## src/rtl/apb_rr_master.sv

```systemverilog
// Round-robin APB master: arbitrates N_REQ local requesters onto one APB completer,
// with a wait-state watchdog that aborts transfers stuck with pready low.
module apb_rr_master #(
  parameter int N_REQ   = 4,
  parameter int ADDR_BW = 8,
  parameter int DATA_BW = 8,
  parameter int TIMEOUT = 16
) (
  input  logic                       clk,
  input  logic                       rst_n,
  input  logic [N_REQ-1:0]           req,
  input  logic [N_REQ-1:0]           req_write,
  input  logic [N_REQ*ADDR_BW-1:0]   req_addr,
  input  logic [N_REQ*DATA_BW-1:0]   req_wdata,
  output logic [N_REQ-1:0]           done,
  output logic                       err,
  output logic [DATA_BW-1:0]         rdata,
  output logic                       psel,
  output logic                       penable,
  output logic                       pwrite,
  output logic [ADDR_BW-1:0]         paddr,
  output logic [DATA_BW-1:0]         pwdata,
  input  logic [DATA_BW-1:0]         prdata,
  input  logic                       pready
);

  localparam int IDX_W = (N_REQ > 1) ? $clog2(N_REQ) : 1;
  localparam int CNT_W = $clog2(TIMEOUT);

  typedef enum logic [1:0] {IDLE, SETUP, ACCESS} state_t;

  state_t           state, state_nx;
  logic [IDX_W-1:0] owner, last_owner, winner;
  logic [CNT_W-1:0] wait_cnt;
  logic             grant, fin, abort;

  // Search begins just after the last owner, so the finishing owner is always lowest priority.
  function automatic logic [IDX_W-1:0] rr_pick(input logic [N_REQ-1:0] r,
                                               input logic [IDX_W-1:0] last);
    logic [IDX_W-1:0] pick;
    logic [IDX_W-1:0] k;
    logic             found;
    int               idx;
    pick  = last;
    found = 1'b0;
    for (int i = 1; i <= N_REQ; i++) begin
      idx = (int'(last) + i) % N_REQ;
      k   = IDX_W'(idx);
      if (!found && r[k]) begin
        pick  = k;
        found = 1'b1;
      end
    end
    return pick;
  endfunction

  always_comb winner = rr_pick(req, last_owner);

  always_comb begin
    state_nx = state;
    grant    = 1'b0;
    fin      = 1'b0;
    abort    = 1'b0;
    case (state)
      IDLE: begin
        if (|req) begin
          grant    = 1'b1;
          state_nx = SETUP;
        end
      end
      SETUP: state_nx = ACCESS;
      ACCESS: begin
        if (pready) begin
          fin = 1'b1;
        end else if (wait_cnt == CNT_W'(TIMEOUT - 1)) begin
          fin   = 1'b1;
          abort = 1'b1;
        end
        if (fin) begin
          if (|req) begin
            grant    = 1'b1;
            state_nx = SETUP;
          end else begin
            state_nx = IDLE;
          end
        end
      end
      default: state_nx = IDLE;
    endcase
  end

  always_comb begin
    done = '0;
    if (fin) done[owner] = 1'b1;
    err   = abort;
    rdata = (fin && !abort) ? prdata : '0;
  end

  always_ff @(posedge clk or negedge rst_n) begin
    if (!rst_n) state <= IDLE;
    else        state <= state_nx;
  end

  // APB outputs are registered from the next-state decode and latched winner fields.
  always_ff @(posedge clk or negedge rst_n) begin
    if (!rst_n) begin
      psel       <= 1'b0;
      penable    <= 1'b0;
      pwrite     <= 1'b0;
      paddr      <= '0;
      pwdata     <= '0;
      owner      <= '0;
      last_owner <= IDX_W'(N_REQ - 1);
      wait_cnt   <= '0;
    end else begin
      psel    <= (state_nx != IDLE);
      penable <= (state_nx == ACCESS);
      if (grant) begin
        owner      <= winner;
        last_owner <= winner;
        pwrite     <= req_write[winner];
        paddr      <= req_addr[int'(winner)*ADDR_BW +: ADDR_BW];
        pwdata     <= req_wdata[int'(winner)*DATA_BW +: DATA_BW];
      end
      if (state == SETUP)
        wait_cnt <= '0;
      else if (state == ACCESS && !fin)
        wait_cnt <= wait_cnt + 1'b1;
    end
  end

endmodule
```

## config.mk

```make
export PLATFORM = asap7
export DESIGN_NAME = apb_rr_master
export DESIGN_NICKNAME = d
export VERILOG_FILES = /design/src/rtl/apb_rr_master.sv
export SDC_FILE = /design/constraint.sdc
export NUM_CORES = 1
export LEC_CHECK = 0
export ABC_CLOCK_PERIOD_IN_PS = 505
export BUFFER_PORTS_ARGS = -buffer_cell BUFx4_ASAP7_75t_R
export CORE_AREA = 1 1 12.6 12.8
export CORNER = BC
export DETAILED_ROUTE_END_ITERATION = 8
export DIE_AREA = 0 0 13.6 13.8
export PLACE_DENSITY = 0.57
export SLEW_MARGIN = 30
export SYNTH_ARGS = -nofsm -noshare
export SYNTH_HDL_FRONTEND = slang
export SYNTH_SLANG_ARGS = --single-unit
```

## constraint.sdc

```tcl
# times in ps, capacitances in fF
create_clock -name clk -period 505 [get_ports clk]
set_input_delay 75.75 -clock clk [delete_from_list [all_inputs] [get_ports clk]]
set_output_delay 75.75 -clock clk [all_outputs]
set_load 3 [all_outputs]
```

# After elaboration in Yosys (flattened, before gate mapping)
# Cells that the tools add are included.
# word_totals
register_bits,29
in_bits,83
out_inout_bits,32
wordCells,78
# op_classes
n_addsub,5
order_cmp,7
eq_ne,4
n_shift,2
muxes,36
n_reduce_logical,15
# op_table
cell,count
variable part select 32 x 6 -> 8 bit,2
"less-than comparator 2 x 3 -> 1 bit, second input constant",6
2-to-1 mux 1 bit,18
2-to-1 mux 2 bit,6
2-to-1 mux 4 bit,3
binary-select mux 1 bit (select 2 bit),5
2-to-1 mux 8 bit,1
logical AND 1 bit,6
one-hot mux 2 bit (3 select lines),1
zero test 1 bit,5
"adder 2 x 1 -> 2 bit, second input constant",2
"adder 2 bit, second input constant",2
"adder 4 x 1 -> 4 bit, second input constant",1
"== test 2 bit, second input constant",2
"== test 4 bit, second input constant",1
nonzero test 2 bit,2
OR reduction 4 bit,1
demux 1 bit (select 2 bit),1
"== test 2 x 1 -> 1 bit, second input constant",1
">= comparator 2 x 1 -> 1 bit, second input constant",1
zero test 2 bit,1
one-hot mux 1 bit (2 select lines),1

# Depth between registers and ports, before layout
# Gate-level depths: netlist (run 1).
# logic_depth
depth_word,15
ltp_mapped,8
ltp_nobuf,6

# Worst setup path before layout (run 1)
# Ideal clock, no wire load.
# synth_timing
kind,input-to-output
startpoint,input port pready
endpoint,output port err
arrival_time_ps,166.0
required_ps,429.2
path_slack_ps,263.2
path_stages,4
n_path_buf,1
path_cell_list,BUFx2 -> OR3x1 -> OR4x1 -> NOR2x1
# synth_between
elab_chain_cells,2
# synth_lines
item,line,source
"start, declared",24,input logic pready
2-to-1 mux 1 bit,73,if (pready) begin
2-to-1 mux 1 bit,64,case (state)
"end, declared",16,"output logic err,"
# No other way between the ends.

# Final worst setup path (run 1)
# layout_timing
startpoint,register last_owner[0]
endpoint,register paddr[0]
# layout_between
elab_chain_cells,14
# layout_lines
item,line,source
"start, declared",33,"logic [IDX_W-1:0] owner, last_owner, winner;"
"start signal, assigned",113,last_owner <= IDX_W'(N_REQ - 1);
"start signal, assigned",120,last_owner <= winner;
adder 2 x 1 -> 2 bit,47,idx = (int'(last) + i) % N_REQ;
binary-select mux 1 bit (select 2 bit),49,if (!found && r[k]) begin
2-to-1 mux 1 bit (implied by the code),49,
2-to-1 mux 1 bit,49,
zero test 1 bit,49,
logical AND 1 bit,49,
2-to-1 mux 1 bit,49,
zero test 1 bit,49,
logical AND 1 bit,49,
2-to-1 mux 1 bit,49,
zero test 1 bit,49,
logical AND 1 bit,49,
2-to-1 mux 2 bit *,49,
variable part select 32 x 6 -> 8 bit *,122,paddr <= req_addr[int'(winner)*ADDR_BW +: ADDR_BW];
"end signal, assigned",122,
"end, declared",21,"output logic [ADDR_BW-1:0] paddr,"
# Every way passes the cells marked *; elsewhere a longest branch is shown, timed or not. The select of a mux whose other input is x is not followed.
# A chain may end at the register's enable or synchronous reset.

==> results.md, run 1 <==
Status:
- The run finished with clean final reports.

STA:
- The maximum frequency from static timing analysis is 3.22 GHz.
- The final period utilization is 0.614.
- The measured slew at the worst slew-check pin is 175 ps.
- Adding up every negative setup slack in the final design gives 0 ps.
- The number of hold-slack violations in the final timing report was 0.
- The count of pins over their slew limit is 0.
- Between clock sinks in the finished design, the worst skew comes to 2.68 ps.
- The worst hold margin is 37.5 ps.
- Measured against its own limit, the worst slew margin works out to 0.454.
- Setup violations remaining at the end of the flow were counted as 0.
- Setup repair after global routing left no endpoint under its margin.
- The worst path in the final design needs a cycle of 310 ps, including I/O delays and setup.

Clock network:
- The number of gates resized after CTS was 0.
- The number of sinks on the clock net is 28.
- The tree is rooted in a BUFx4.
- At the later pin of the worst-skew pair, clock insertion delay measures 42 ps.
- The count of hold-fix buffers inserted at cts is 0.
- TritonCTS built the clock tree.
- The clock passes through at most 2 buffers.
- In this run the number of H-tree levels came out at 1.
- The clock buffer count from CTS is 3.
- After clock tree synthesis, the clock-pin slew on the worst setup and hold paths is 23 ps.
- In this run the post-CTS setup repair buffer count came out at 0.

Worst setup path:
- The required time at the worst-slack endpoint is 536 ps.
- The standard cell with the maximum stage delay on the critical path is OR3x1.
- The data arrival time at the worst-slack endpoint is 341 ps.
- The worst register-to-register path has a depth of 5.
- The worst setup path is launched from a register.
- In this run the critical register-to-register path is captured at paddr[0].
- The cell repeated most along the worst path is OR3x1.
- The maximum net fanout on the critical path is 35.
- The worst reg-to-reg setup slack is 195 ps.
- The critical path goes through OR3x1 > INVx1 > OR3x1 > AO221x1 > AO31x2.
- The maximum cell stage delay along the critical path is 76 ps.
- The startpoint of the most critical register-to-register path is last_owner[0].
- The worst setup path is captured at a register.
- The startpoint-to-endpoint class of the critical path is reg2reg.

Layout:
- The layout filler cell count is 678.
- Of the cells placed in the final design, the portion with a size suffix greater than 1 is 0.496.
- The post-layout utilization of the core is 0.346.
- Once layout is complete, the cells apart from fillers number 443.
- The number of diodes is 0.
- Leaving out fill and tap cells, the most frequent cell in the layout is BUFx4.
- At the end of the flow, the number of nets in the layout was 441.
- The layout overhead on the synthesized area is 41.3%.
- The library cells used most frequently in the layout, excluding fill and tap cells, are BUFx4, AND2x2, AO221x1.

Floorplanning:
- The region available for standard cell placement spans 134 µm².
- The width of the chip is 13.6 µm.
- After floorplanning, the core was divided into 43 placement rows.
- The initial utilization of the core area, before any placement, comes to 0.245.
- The die area is 188 µm².
- The die span in y is 13.8 µm.
- 115 I/O pins were placed.

Drt:
- The routed wire length is 841 µm.
- After detailed routing, the average wire length per cell comes to 1.90 µm.
- The detail route stage leaves a number of antenna-violating nets equal to 0.
- The number of iterations in the first detailed-routing pass is 4.
- The routed length on M4 is 118 µm.
- The routed via count divided by cell count is 6.22.
- The M3 wirelength from detailed routing is 371 µm.
- The routed layout has 2757 vias.
- For this block, wires on M2 add up to 285 µm.
- The post-detailed-route DRC marker count is 0.
- The uppermost signal routing layer after detailed routing is M5.
- The number of violations reported at the end of detailed-routing iteration 0 is 50.

Logic synthesis:
- The top flip-flop cell by instance count after synthesis is DFFASRHQNx1.
- The largest total area in the synthesized netlist belongs to DFFASRHQNx1.
- For this run, the number of Yosys warnings is 1.
- After synthesis the netlist holds a flip-flop and latch count of 28.
- The count of distinct cell types in the synthesized netlist is 26.
- In the post-synthesis netlist, the biggest area contributors are DFFASRHQNx1, AO221x1, AO31x2.
- Of all flip-flops after synthesis, the portion carrying an async set or reset was 1.00.
- Of the synthesized area, sequential elements account for 0.323.
- The mean instance size in the synthesized netlist is 0.141 µm².
- The share of the synthesized area in the top cell type is 0.323.
- The count of mapped cells out of synthesis is 233.
- In this run the cell area of the synthesized design comes to 32.8 µm².

Placement:
- The count of buffers inserted at the top-level ports is 114.
- After legalization and detailed placement, the total HPWL measured 670 µm.
- After detailed placement, the design holds a cell count of 439.
- The global placement routability congestion is 0.541.

GRT:
- Entering global routing, the biggest net connects 41 pins.
- The number of global-route vias before repair is 2645.
- The aggregate global-route resource usage is 0.0548.
- The first global-routing pass estimated 1330 µm of wire.
- After global routing the overflow that remains totals 0.

Power and ir drop:
- The worst supply voltage drop on vdd is 0.00265 V.
- Power spread over the standard cell area amounts to 14400 mW/mm².
- The leakage component of the power is 23.0 nW.
- The total power of the final layout is 0.666 mW.

Hold path:
- The kind of path behind the tightest hold check is in2async.

Flow run:
- The number of maximum-capacitance constraint violations is 0.
-- Yosys cell counts (4+ instances only) --
cell type and count:
INVx1 30, AND2x2 37, AND4x1 4, OR3x1 4, OAI21x1 6, BUFx2 15
DFFASRHQNx1 28, AO31x2 17, AO221x1 34, NOR2x1 22, OR4x1 4, AND3x1 10
AOI21x1 4
-- worst max-delay path, delay by kind of cell (launching register included) --
family | cells | cell delay [ps]
buffers and inverters | 1 | 21
flip-flops | 1 | 60
AND/OR/NAND/NOR | 2 | 145
AO/OA/AOI/OAI | 2 | 56
-- per-layer routing --
layer  vias to the layer above  global-route usage
M2                        1419               0.118
M3                         215               0.100
M4                          67              0.0293
M5                           0              0.0233
M1                        1056                   -
M6                           0                   0
M7                           -                   0
-- sequential cells by signal, indices dropped and copies added (netlist names) --
name / flops
last_owner: 2
owner: 2
paddr: 8
penable: 1
psel: 1
pwdata: 8
pwrite: 1
state: 1
wait_cnt: 4
-- stage by stage --
step                area, µm²  setup slack, ps
finish                   46.4              195
global route             46.4              182
CTS                      46.4              193
detailed placement       46.0              164
global placement         46.0              166
floorplan                34.0              263
-- cell type report --
cell class,instances,area [µm²],area share
inverters,30,1.31,0.0283
well taps,86,2.51,0.0541
clock buffers,3,0.306,0.00660
repair buffers,114,11.6,0.251
multi-input cells,153,18.7,0.403
clock inverters,1,0.0729,0.00157
tie cells,28,1.22,0.0264
flip-flops and latches,28,10.6,0.229
-- how the worst max path moves through the flow --
stage | endpoint | start | cells past startpoint | slack, ps
2_1_floorplan | err | pready | 4 | 263
3_3_place_gp | pwdata[2] | req[2] | 6 | 166
3_5_place_dp | pwdata[2] | req[2] | 6 | 164
4_1_cts | paddr[5] | last_owner[0] | 5 | 193
5_1_grt | paddr[1] | last_owner[0] | 5 | 182
6_report | paddr[0] | last_owner[0] | 5 | 195
-- kinds of logic after synthesis --
group                  Yosys count  share of synthesized area
AO/OA/AOI/OAI                   68                      0.336
XOR/XNOR                         1                    0.00489
buffers and inverters           51                      0.105
flip-flops                      28                      0.323
other                            1                    0.00133
AND/OR/NAND/NOR                 84                      0.229
-- where the power goes --
group | leakage [nW] | switching, mW | internal (mW)
clock network | 0.277 | 0.0262 | 0.0155
registers | 3.21 | 0.0424 | 0.142
logic | 19.5 | 0.221 | 0.219
(Power assumes the default switching activity.)
==> run 2: changes to the inputs <==
- ABC_CLOCK_PERIOD_IN_PS: 505 -> 270
- PLACE_DENSITY: 0.57 -> 0.59
- clock period: 505 -> 270 ps (I/O delays scaled with it)
==> run 2 against run 1 <==
Against the previous run: global-route usage rose by 0.11 points; total power increased by 93%; final area rose by 1.7%; via count up 1.4%; critical path depth shrank 1; highest routed layer unchanged; final cell count grew 1.4%.
==> results.md, run 2 (synthesis results as in run 1) <==
Clock network:
- The clock buffer count from CTS is 3 (unchanged).
- The clock latency at the later pin of the worst-skew pair is 41 ps (was 42 ps).
- The count of hold-fix buffers inserted at cts is 0 (unchanged).
- The deepest level of the CTS H-tree is 1 (unchanged).
- The maximum buffer depth of the clock tree came to 2 (unchanged).
- The clock transition time at the flip-flop clock pins of the worst setup and hold paths is 23 ps (about the same).
- The buffers inserted during post-CTS setup optimization is 0 (unchanged).
- The clock root buffer master is BUFx4 (unchanged).
- The number of gates resized after cts was 0 (unchanged).
- The TritonCTS clock tree is done (unchanged).
- The number of sinks on the clock net is 28 (unchanged).

Layout:
- The total area of multi-input combinational cells is 18.7 µm² (unchanged).
- The layout filler cell count came to 653 (was 678).
- The post-layout utilization of the core came to 0.352 (was 0.346).
- The sequential cell area in the final layout is 10.6 µm² (unchanged).
- Leading registers by flop count: paddr (8), pwdata (8), wait_cnt (4) (unchanged).
- The number of diodes is 0 (unchanged).
- The most common library cell in the layout ignoring fill and taps was BUFx4 (unchanged).
- The final-stage net count is 447 (was 441).
- The layout overhead on the synthesized area is 43.8% (was 41.3%).
- Top library cells by usage in the layout, fill and taps aside: BUFx4, AND2x2, AO221x1 (unchanged).
- The share of cells above drive strength 1 is 0.504 (was 0.496).

Worst setup path:
- CP cell instances: INVx1 > AND2x2 > AND4x1 > BUFx4 (was OR3x1 > INVx1 > OR3x1 > AO221x1 > AO31x2).
- The maximum cell stage delay along the critical path is 61 ps (was 76 ps).
- The startpoint class of the critical path is a register (unchanged).
- The maximum net fanout on the critical path is 12 (was 35).
- The data arrival time at the worst-slack endpoint is 203 ps (was 341 ps).
- The endpoint class of the critical path is an output port (was register).
- The required time at the worst-slack endpoint is 230 ps (was 536 ps).
- The standard cell with the maximum stage delay on the critical path was DFFASRHQNx1 (was OR3x1).
- The startpoint-to-endpoint class of the critical path is reg2out (was reg2reg).
- The top cell family by delay on the critical path is flip-flops (was simple AND/OR/NAND/NOR gates).
- The buffers plus inverters on the worst setup path was 2 (was 1).

Drt:
- The routed via count divided by cell count was 6.22 (about the same).
- The via count came to 2795 (was 2757).
- The final routed wire length divided by cell count is 1.95 µm (was 1.90 µm).
- The number of antenna-violating nets in the routed design is 0 (unchanged).
- The post-detailed-route DRC marker count is 0 (unchanged).
- The number of iterations in the first detailed-routing pass is 4 (unchanged).
- The number of violations reported at the end of detailed-routing iteration 0 was 96 (was 50).
- The routed wire length came to 876 µm (was 841 µm).

Floorplanning:
- The width of the chip came to 13.6 µm (unchanged).
- The die area was 188 µm² (unchanged).
- The count of boundary I/O pins was 115 (unchanged).
- The core region area is 134 µm² (unchanged).
- The die span in y came to 13.8 µm (unchanged).
- The total number of placement rows is 43 (unchanged).
- The initial core utilization is 0.245 (unchanged).

STA:
- RSZ-0062 raised after global routing: no (unchanged).
- The final-report setup violation count was 0 (unchanged).
- Timing would allow up to 4.11 GHz.
- The number of hold-slack violations in the final timing report is 0 (unchanged).
- The post-layout minimum cycle time is 243 ps.
- In the finished design, the share of the clock period the worst path needs comes to 0.901.
- The worst hold margin is 4.35 ps (was 37.5 ps).
- The measured slew at the worst slew-check pin was 95.4 ps (was 175 ps).
- The clock skew is 2.19 ps (was 2.68 ps).
- The relative slew slack is 0.702 (was 0.454).
- The count of pins over their slew limit came to 0 (unchanged).
- The setup total negative slack is 0 ps (unchanged).

Placement:
- The count of buffers inserted at the top-level ports came to 114 (unchanged).
- The HPWL after detailed placement came to 689 µm (was 670 µm).
- The global placement routability congestion is 0.561 (was 0.541).

Power and ir drop:
- The leakage component of the power came to 23.8 nW (was 23.0 nW).
- The cell area power density is 27200 mW/mm² (was 14400 mW/mm²).
- The worst supply voltage drop on vdd came to 0.00417 V (was 0.00265 V).
- The total power of the final layout came to 1.29 mW (was 0.666 mW).

GRT:
- The number of global-route vias before repair is 2747 (was 2645).
- The total congestion overflow is 0 (unchanged).
- The largest net degree at the start of global routing is 35 (was 41).
- The wire length of the first global-routing pass is 1340 µm (was 1330 µm).
- The aggregate global-route resource usage is 0.0559 (was 0.0548).

Flow run:
- The number of maximum-capacitance constraint violations was 0 (unchanged).

Hold path:
- The kind of path behind the tightest hold check is in2async (unchanged).

Status:
- Status: finished, final reports clean (unchanged).
run 2: cell types whose count changed in the layout (fill, tap and decap cells not counted):
cell	change
BUFx3	+3
INVx3	-1
BUFx8	+1
BUFx6f	+3
run 2: path summary, 6_finish.rpt:
check,start,endpoint,slack [ps],cells after the start
setup / recovery,penable,done[3],27,4
setup reg to reg,wait_cnt[1],paddr[5],48,5
hold reg to reg,wait_cnt[3],wait_cnt[3],43,1
min in group clk,pready,wait_cnt[0],23,3
hold / removal,rst_n,pwdata[5],4,1
max in group asynchronous,rst_n,last_owner[0],231,1
run 2: cell type report:
| cell class | instances | share of cell area |
|---|---|---|
| multi-input combinational | 153 | 0.396 |
| timing repair buffer | 120 | 0.261 |
| sequential | 28 | 0.225 |
| tap | 86 | 0.0532 |
| inverter | 30 | 0.0278 |
| tie | 28 | 0.0260 |
| clock buffer | 4 | 0.0102 |
run 2: report_power, final:
part / leakage (nW) / internal, mW / switching (mW)
logic: 20.2 / 0.425 / 0.427
clock network: 0.381 / 0.0436 / 0.0470
registers: 3.21 / 0.266 / 0.0760
total: 23.8 / 0.735 / 0.550
run 2: metrics by stage:
| step | setup slack, ps | std cells | instance area, µm² |
|---|---|---|---|
| after CTS | 26.4 | 449 | 47.2 |
| after global routing | 17.8 | 449 | 47.2 |
| after global placement | 54.5 | 445 | 46.7 |
| after detailed placement | 51.5 | 445 | 46.7 |
| final | 26.7 | 449 | 47.2 |
| after floorplan | 69.9 | 260 | 34.0 |
run 2: worst reg2reg max path, delay by kind of cell (launching register included):
kind | cells | stage delay (ps)
AO/OA/AOI/OAI | 2 | 68
buffers and inverters | 1 | 35
flip-flops | 1 | 54
AND/OR/NAND/NOR | 2 | 53
run 2: layer usage:
layer  part of all wire  wire length, µm  track usage  vias to the layer above
M2                 0.40              347        0.128                     1488
M1                    -                -            -                     1068
M4                 0.13              110       0.0308                       53
M6                    0                0            0                        0
M5                0.064               56       0.0217                        0
M7                    0                0            0                        -
M3                 0.41              362       0.0970                      186
==> run 3: changes to the inputs <==
- ABC_AREA: not set -> 1
- CORE_AREA: 1 1 12.6 12.8 -> 1 1 14 14.2
- DIE_AREA: 0 0 13.6 13.8 -> 0 0 15 15.2
- GPL_TIMING_DRIVEN: not set -> 0
- PLACE_DENSITY: 0.59 -> 0.57
==> run 3 against run 2 <==
Against the previous run: fmax fell by 6.3%; wire length rose by 28%; non-clock buffer count up 24; die area up 21%; critical path depth rose by 10; sequential share of layout area down 4.2 points; clock-buffer cell count is 1 lower; critical endpoint is now pwdata[4]; final cell count rose by 35%; setup slack lost 16 ps; final area up 23%; first-iteration DRC count decreased by 57%.
==> results.md, run 3 <==
Worst setup path:
- The required time at the worst-slack endpoint was 301 ps (was 230 ps).
- The endpoint class of the critical path is a register (was output port).
- The maximum cell stage delay along the critical path is 57 ps (was 61 ps).
- The maximum net fanout on the critical path was 10 (was 12).
- The startpoint-to-endpoint class of the critical path is reg2reg (was reg2out).
- CP cell instances: BUFx6f > NOR2x1 > NOR2x1 > NAND2x2 > INVx2 > NOR2x1 > AOI21x1 > OAI21x1 > BUFx6f > INVx5 > BUFx12f > NAND2x1 > NOR2x1 > OAI21x1 (was INVx1 > AND2x2 > AND4x1 > BUFx4).
- The data arrival time at the worst-slack endpoint is 290 ps (was 203 ps).
- The cell repeated most along the worst path is NOR2x1.
- The startpoint class of the critical path is a register (unchanged).
- The standard cell with the maximum stage delay on the critical path is DFFASRHQNx1 (unchanged).

Drt:
- The post-detailed-route DRC marker count is 0 (unchanged).
- The number of iterations in the first detailed-routing pass is 3 (was 4).
- The routed via count divided by cell count is 5.72 (was 6.22).
- The final routed wire length divided by cell count was 1.85 µm (was 1.95 µm).
- The via count is 3457 (was 2795).
- The routed length on M4 is 100 µm (was 110 µm).
- The routed length on M2 was 457 µm (was 347 µm).
- The number of antenna-violating nets in the routed design is 0 (unchanged).
- The routed wire length is 1120 µm (was 876 µm).
- The number of violations reported at the end of detailed-routing iteration 0 came to 41 (was 96).
- The M3 wirelength from detailed routing is 514 µm (was 362 µm).

Layout:
- The total area of multi-input combinational cells is 25.8 µm² (was 18.7 µm²).
- The share of cells above drive strength 1 is 0.362 (was 0.504).
- Top library cells by usage in the layout, fill and taps aside: BUFx4, OAI21x1, NAND2x1 (was BUFx4, AND2x2, AO221x1).
- The post-layout utilization of the core is 0.345 (was 0.352).
- The non-filler instance count after layout is 604 (was 449).
- The number of diodes is 0 (unchanged).
- The most common library cell in the layout ignoring fill and taps is BUFx4 (unchanged).
- The layout filler cell count is 857 (was 653).
- The sequential cell area in the final layout was 10.6 µm² (unchanged).
- Leading registers by flop count: paddr (8), pwdata (8), wait_cnt (4) (unchanged).
- The layout overhead on the synthesized area is 40.1% (was 43.8%).
- The final-stage net count came to 592 (was 447).

Logic synthesis:
- The count of mapped cells out of synthesis was 356 (was 233).
- The total number of yosys warnings was 1 (unchanged).
- The area of the mapped netlist is 41.4 µm² (was 32.8 µm²).
- Synth area leaders: DFFASRHQNx1, OAI21x1, NAND2x1 (was DFFASRHQNx1, AO221x1, AO31x2).
- The count of distinct cell types in the synthesized netlist is 28 (was 26).
- The share of the synthesized area in the top cell type is 0.256 (was 0.323).
- The part of the Yosys area used for sequential elements is 0.256 (was 0.323).
- The most used standard cell by instance count after synthesis is OAI21x1 (was AND2x2).
- Commonest cells in the netlist: OAI21x1, NAND2x1, INVx1 (was AND2x2, AO221x1, INVx1).
- The cell type contributing the most total cell area after synthesis was DFFASRHQNx1 (unchanged).
- The mean instance size in the synthesized netlist is 0.116 µm² (was 0.141 µm²).
- The top flip-flop cell by instance count after synthesis was DFFASRHQNx1 (unchanged).
- The async set-reset flop share out of synthesis is 1.00 (unchanged).
- The count of state elements after synthesis is 28 (unchanged).

Floorplanning:
- The total number of placement rows is 48 (was 43).
- The die span in y was 15.2 µm (was 13.8 µm).
- The die area is 228 µm² (was 188 µm²).
- The width of the chip was 15 µm (was 13.6 µm).
- The count of boundary I/O pins came to 115 (unchanged).
- The core region area is 168 µm² (was 134 µm²).
- The initial core utilization is 0.247 (was 0.245).

GRT:
- The wire length of the first global-routing pass is 1750 µm (was 1340 µm).
- The largest net degree at the start of global routing is 29 (was 35).
- The aggregate global-route resource usage is 0.0606 (was 0.0559).
- The number of global-route vias before repair is 3415 (was 2747).
- The total congestion overflow is 0 (unchanged).

Status:
- Status: finished, final reports clean (unchanged).

Clock network:
- The clock transition time at the flip-flop clock pins of the worst setup and hold paths came to 22 ps (was 23 ps).
- The clock buffer count from CTS is 3 (unchanged).
- The count of hold-fix buffers inserted at cts was 0 (unchanged).
- The maximum buffer depth of the clock tree is 2 (unchanged).
- The number of sinks on the clock net was 28 (unchanged).
- The buffers inserted during post-CTS setup optimization is 0 (unchanged).
- The clock root buffer master is BUFx4 (unchanged).
- The number of gates resized after cts is 0 (unchanged).
- The clock latency at the later pin of the worst-skew pair was 43 ps (was 41 ps).
- The TritonCTS clock tree was done (unchanged).
- The deepest level of the CTS H-tree came to 1 (unchanged).

STA:
- The final-report setup violation count is 0 (unchanged).
- The final period utilization is 0.962 (was 0.901).
- The measured slew at the worst slew-check pin was 64.9 ps (was 95.4 ps).
- The count of pins over their slew limit is 0 (unchanged).
- The maximum frequency from static timing analysis came to 3.85 GHz (was 4.11 GHz).
- The clock skew came to 3.06 ps (was 2.19 ps).
- The post-layout minimum cycle time is 260 ps (was 243 ps).
- The number of hold-slack violations in the final timing report was 0 (unchanged).
- The relative slew slack is 0.797 (was 0.702).

Placement:
- The count of buffers inserted at the top-level ports is 114 (unchanged).
- The HPWL after detailed placement was 938 µm (was 689 µm).
- The global placement routability congestion is 0.551 (was 0.561).
- The number of placed instances with taps included is 593 (was 445).

Hold path:
- The kind of path behind the tightest hold check is in2async (unchanged).

Flow run:
- The number of maximum-capacitance constraint violations is 0 (unchanged).
-- run 3: worst max-delay path, delay by kind of cell (launching register included) --
kind	cells	cell delay [ps]
AO/OA/AOI/OAI	3	31
AND/OR/NAND/NOR	6	73
buffers and inverters	5	78
flip-flops	1	57
-- run 3: through the flow --
step | setup slack (ps) | hold WS, ps | setup TNS [ps] | area, µm²
after floorplan | 34.5 | 14.7 | 0 | 42.6
after global placement | 13.5 | 41.2 | 0 | 57.0
after detailed placement | 13.5 | 42.2 | 0 | 57.0
after CTS | 9.54 | 5.19 | 0 | 57.4
after global routing | -1.84 | 4.53 | -4.67 | 58.0
final | 10.3 | 5.23 | 0 | 58.0
-- run 3: path summary, 6_finish.rpt --
check,startpoint,end,slack (ps),cells after the start
worst max-delay path,last_owner[0],pwdata[4],10,14
worst min-delay path,rst_n,wait_cnt[3],5,1
worst max register to register,last_owner[0],pwdata[4],10,14
worst min register to register,wait_cnt[1],wait_cnt[1],42,1
max in group asynchronous,rst_n,last_owner[1],230,1
min in group clk,req_wdata[17],pwdata[1],24,5
-- run 3: cell type report --
| cell class | count | share of cell area |
|---|---|---|
| plain buffers | 23 | 0.0402 |
| clock buffers | 3 | 0.00528 |
| clock inverters | 1 | 0.00126 |
| inverters | 57 | 0.0450 |
| multi-input cells | 247 | 0.445 |
| flip-flops and latches | 28 | 0.183 |
| well taps | 96 | 0.0483 |
| tie cells | 28 | 0.0211 |
| repair buffers | 121 | 0.211 |
-- run 3: metal layers --
metal	vias to the layer above	share of wire	global-route usage
M6	0	0	0
M5	0	0.042	0.0130
M7	-	0	0
M2	1852	0.41	0.139
M3	169	0.46	0.116
M1	1388	-	-
M4	48	0.089	0.0282
-- run 3: logic make-up after synthesis --
| kind of cell | after synthesis | share of synthesized area |
|---|---|---|
| compound gates | 88 | 0.245 |
| xor+xnor | 3 | 0.0120 |
| flops | 28 | 0.256 |
| buf+inv | 80 | 0.119 |
| simple gates | 156 | 0.366 |
| other cells | 1 | 0.00106 |
Power of run 3 is left out: the tool's default activity adds up to more than one toggle a clock period on the data nets, which glitch-free logic cannot reach.
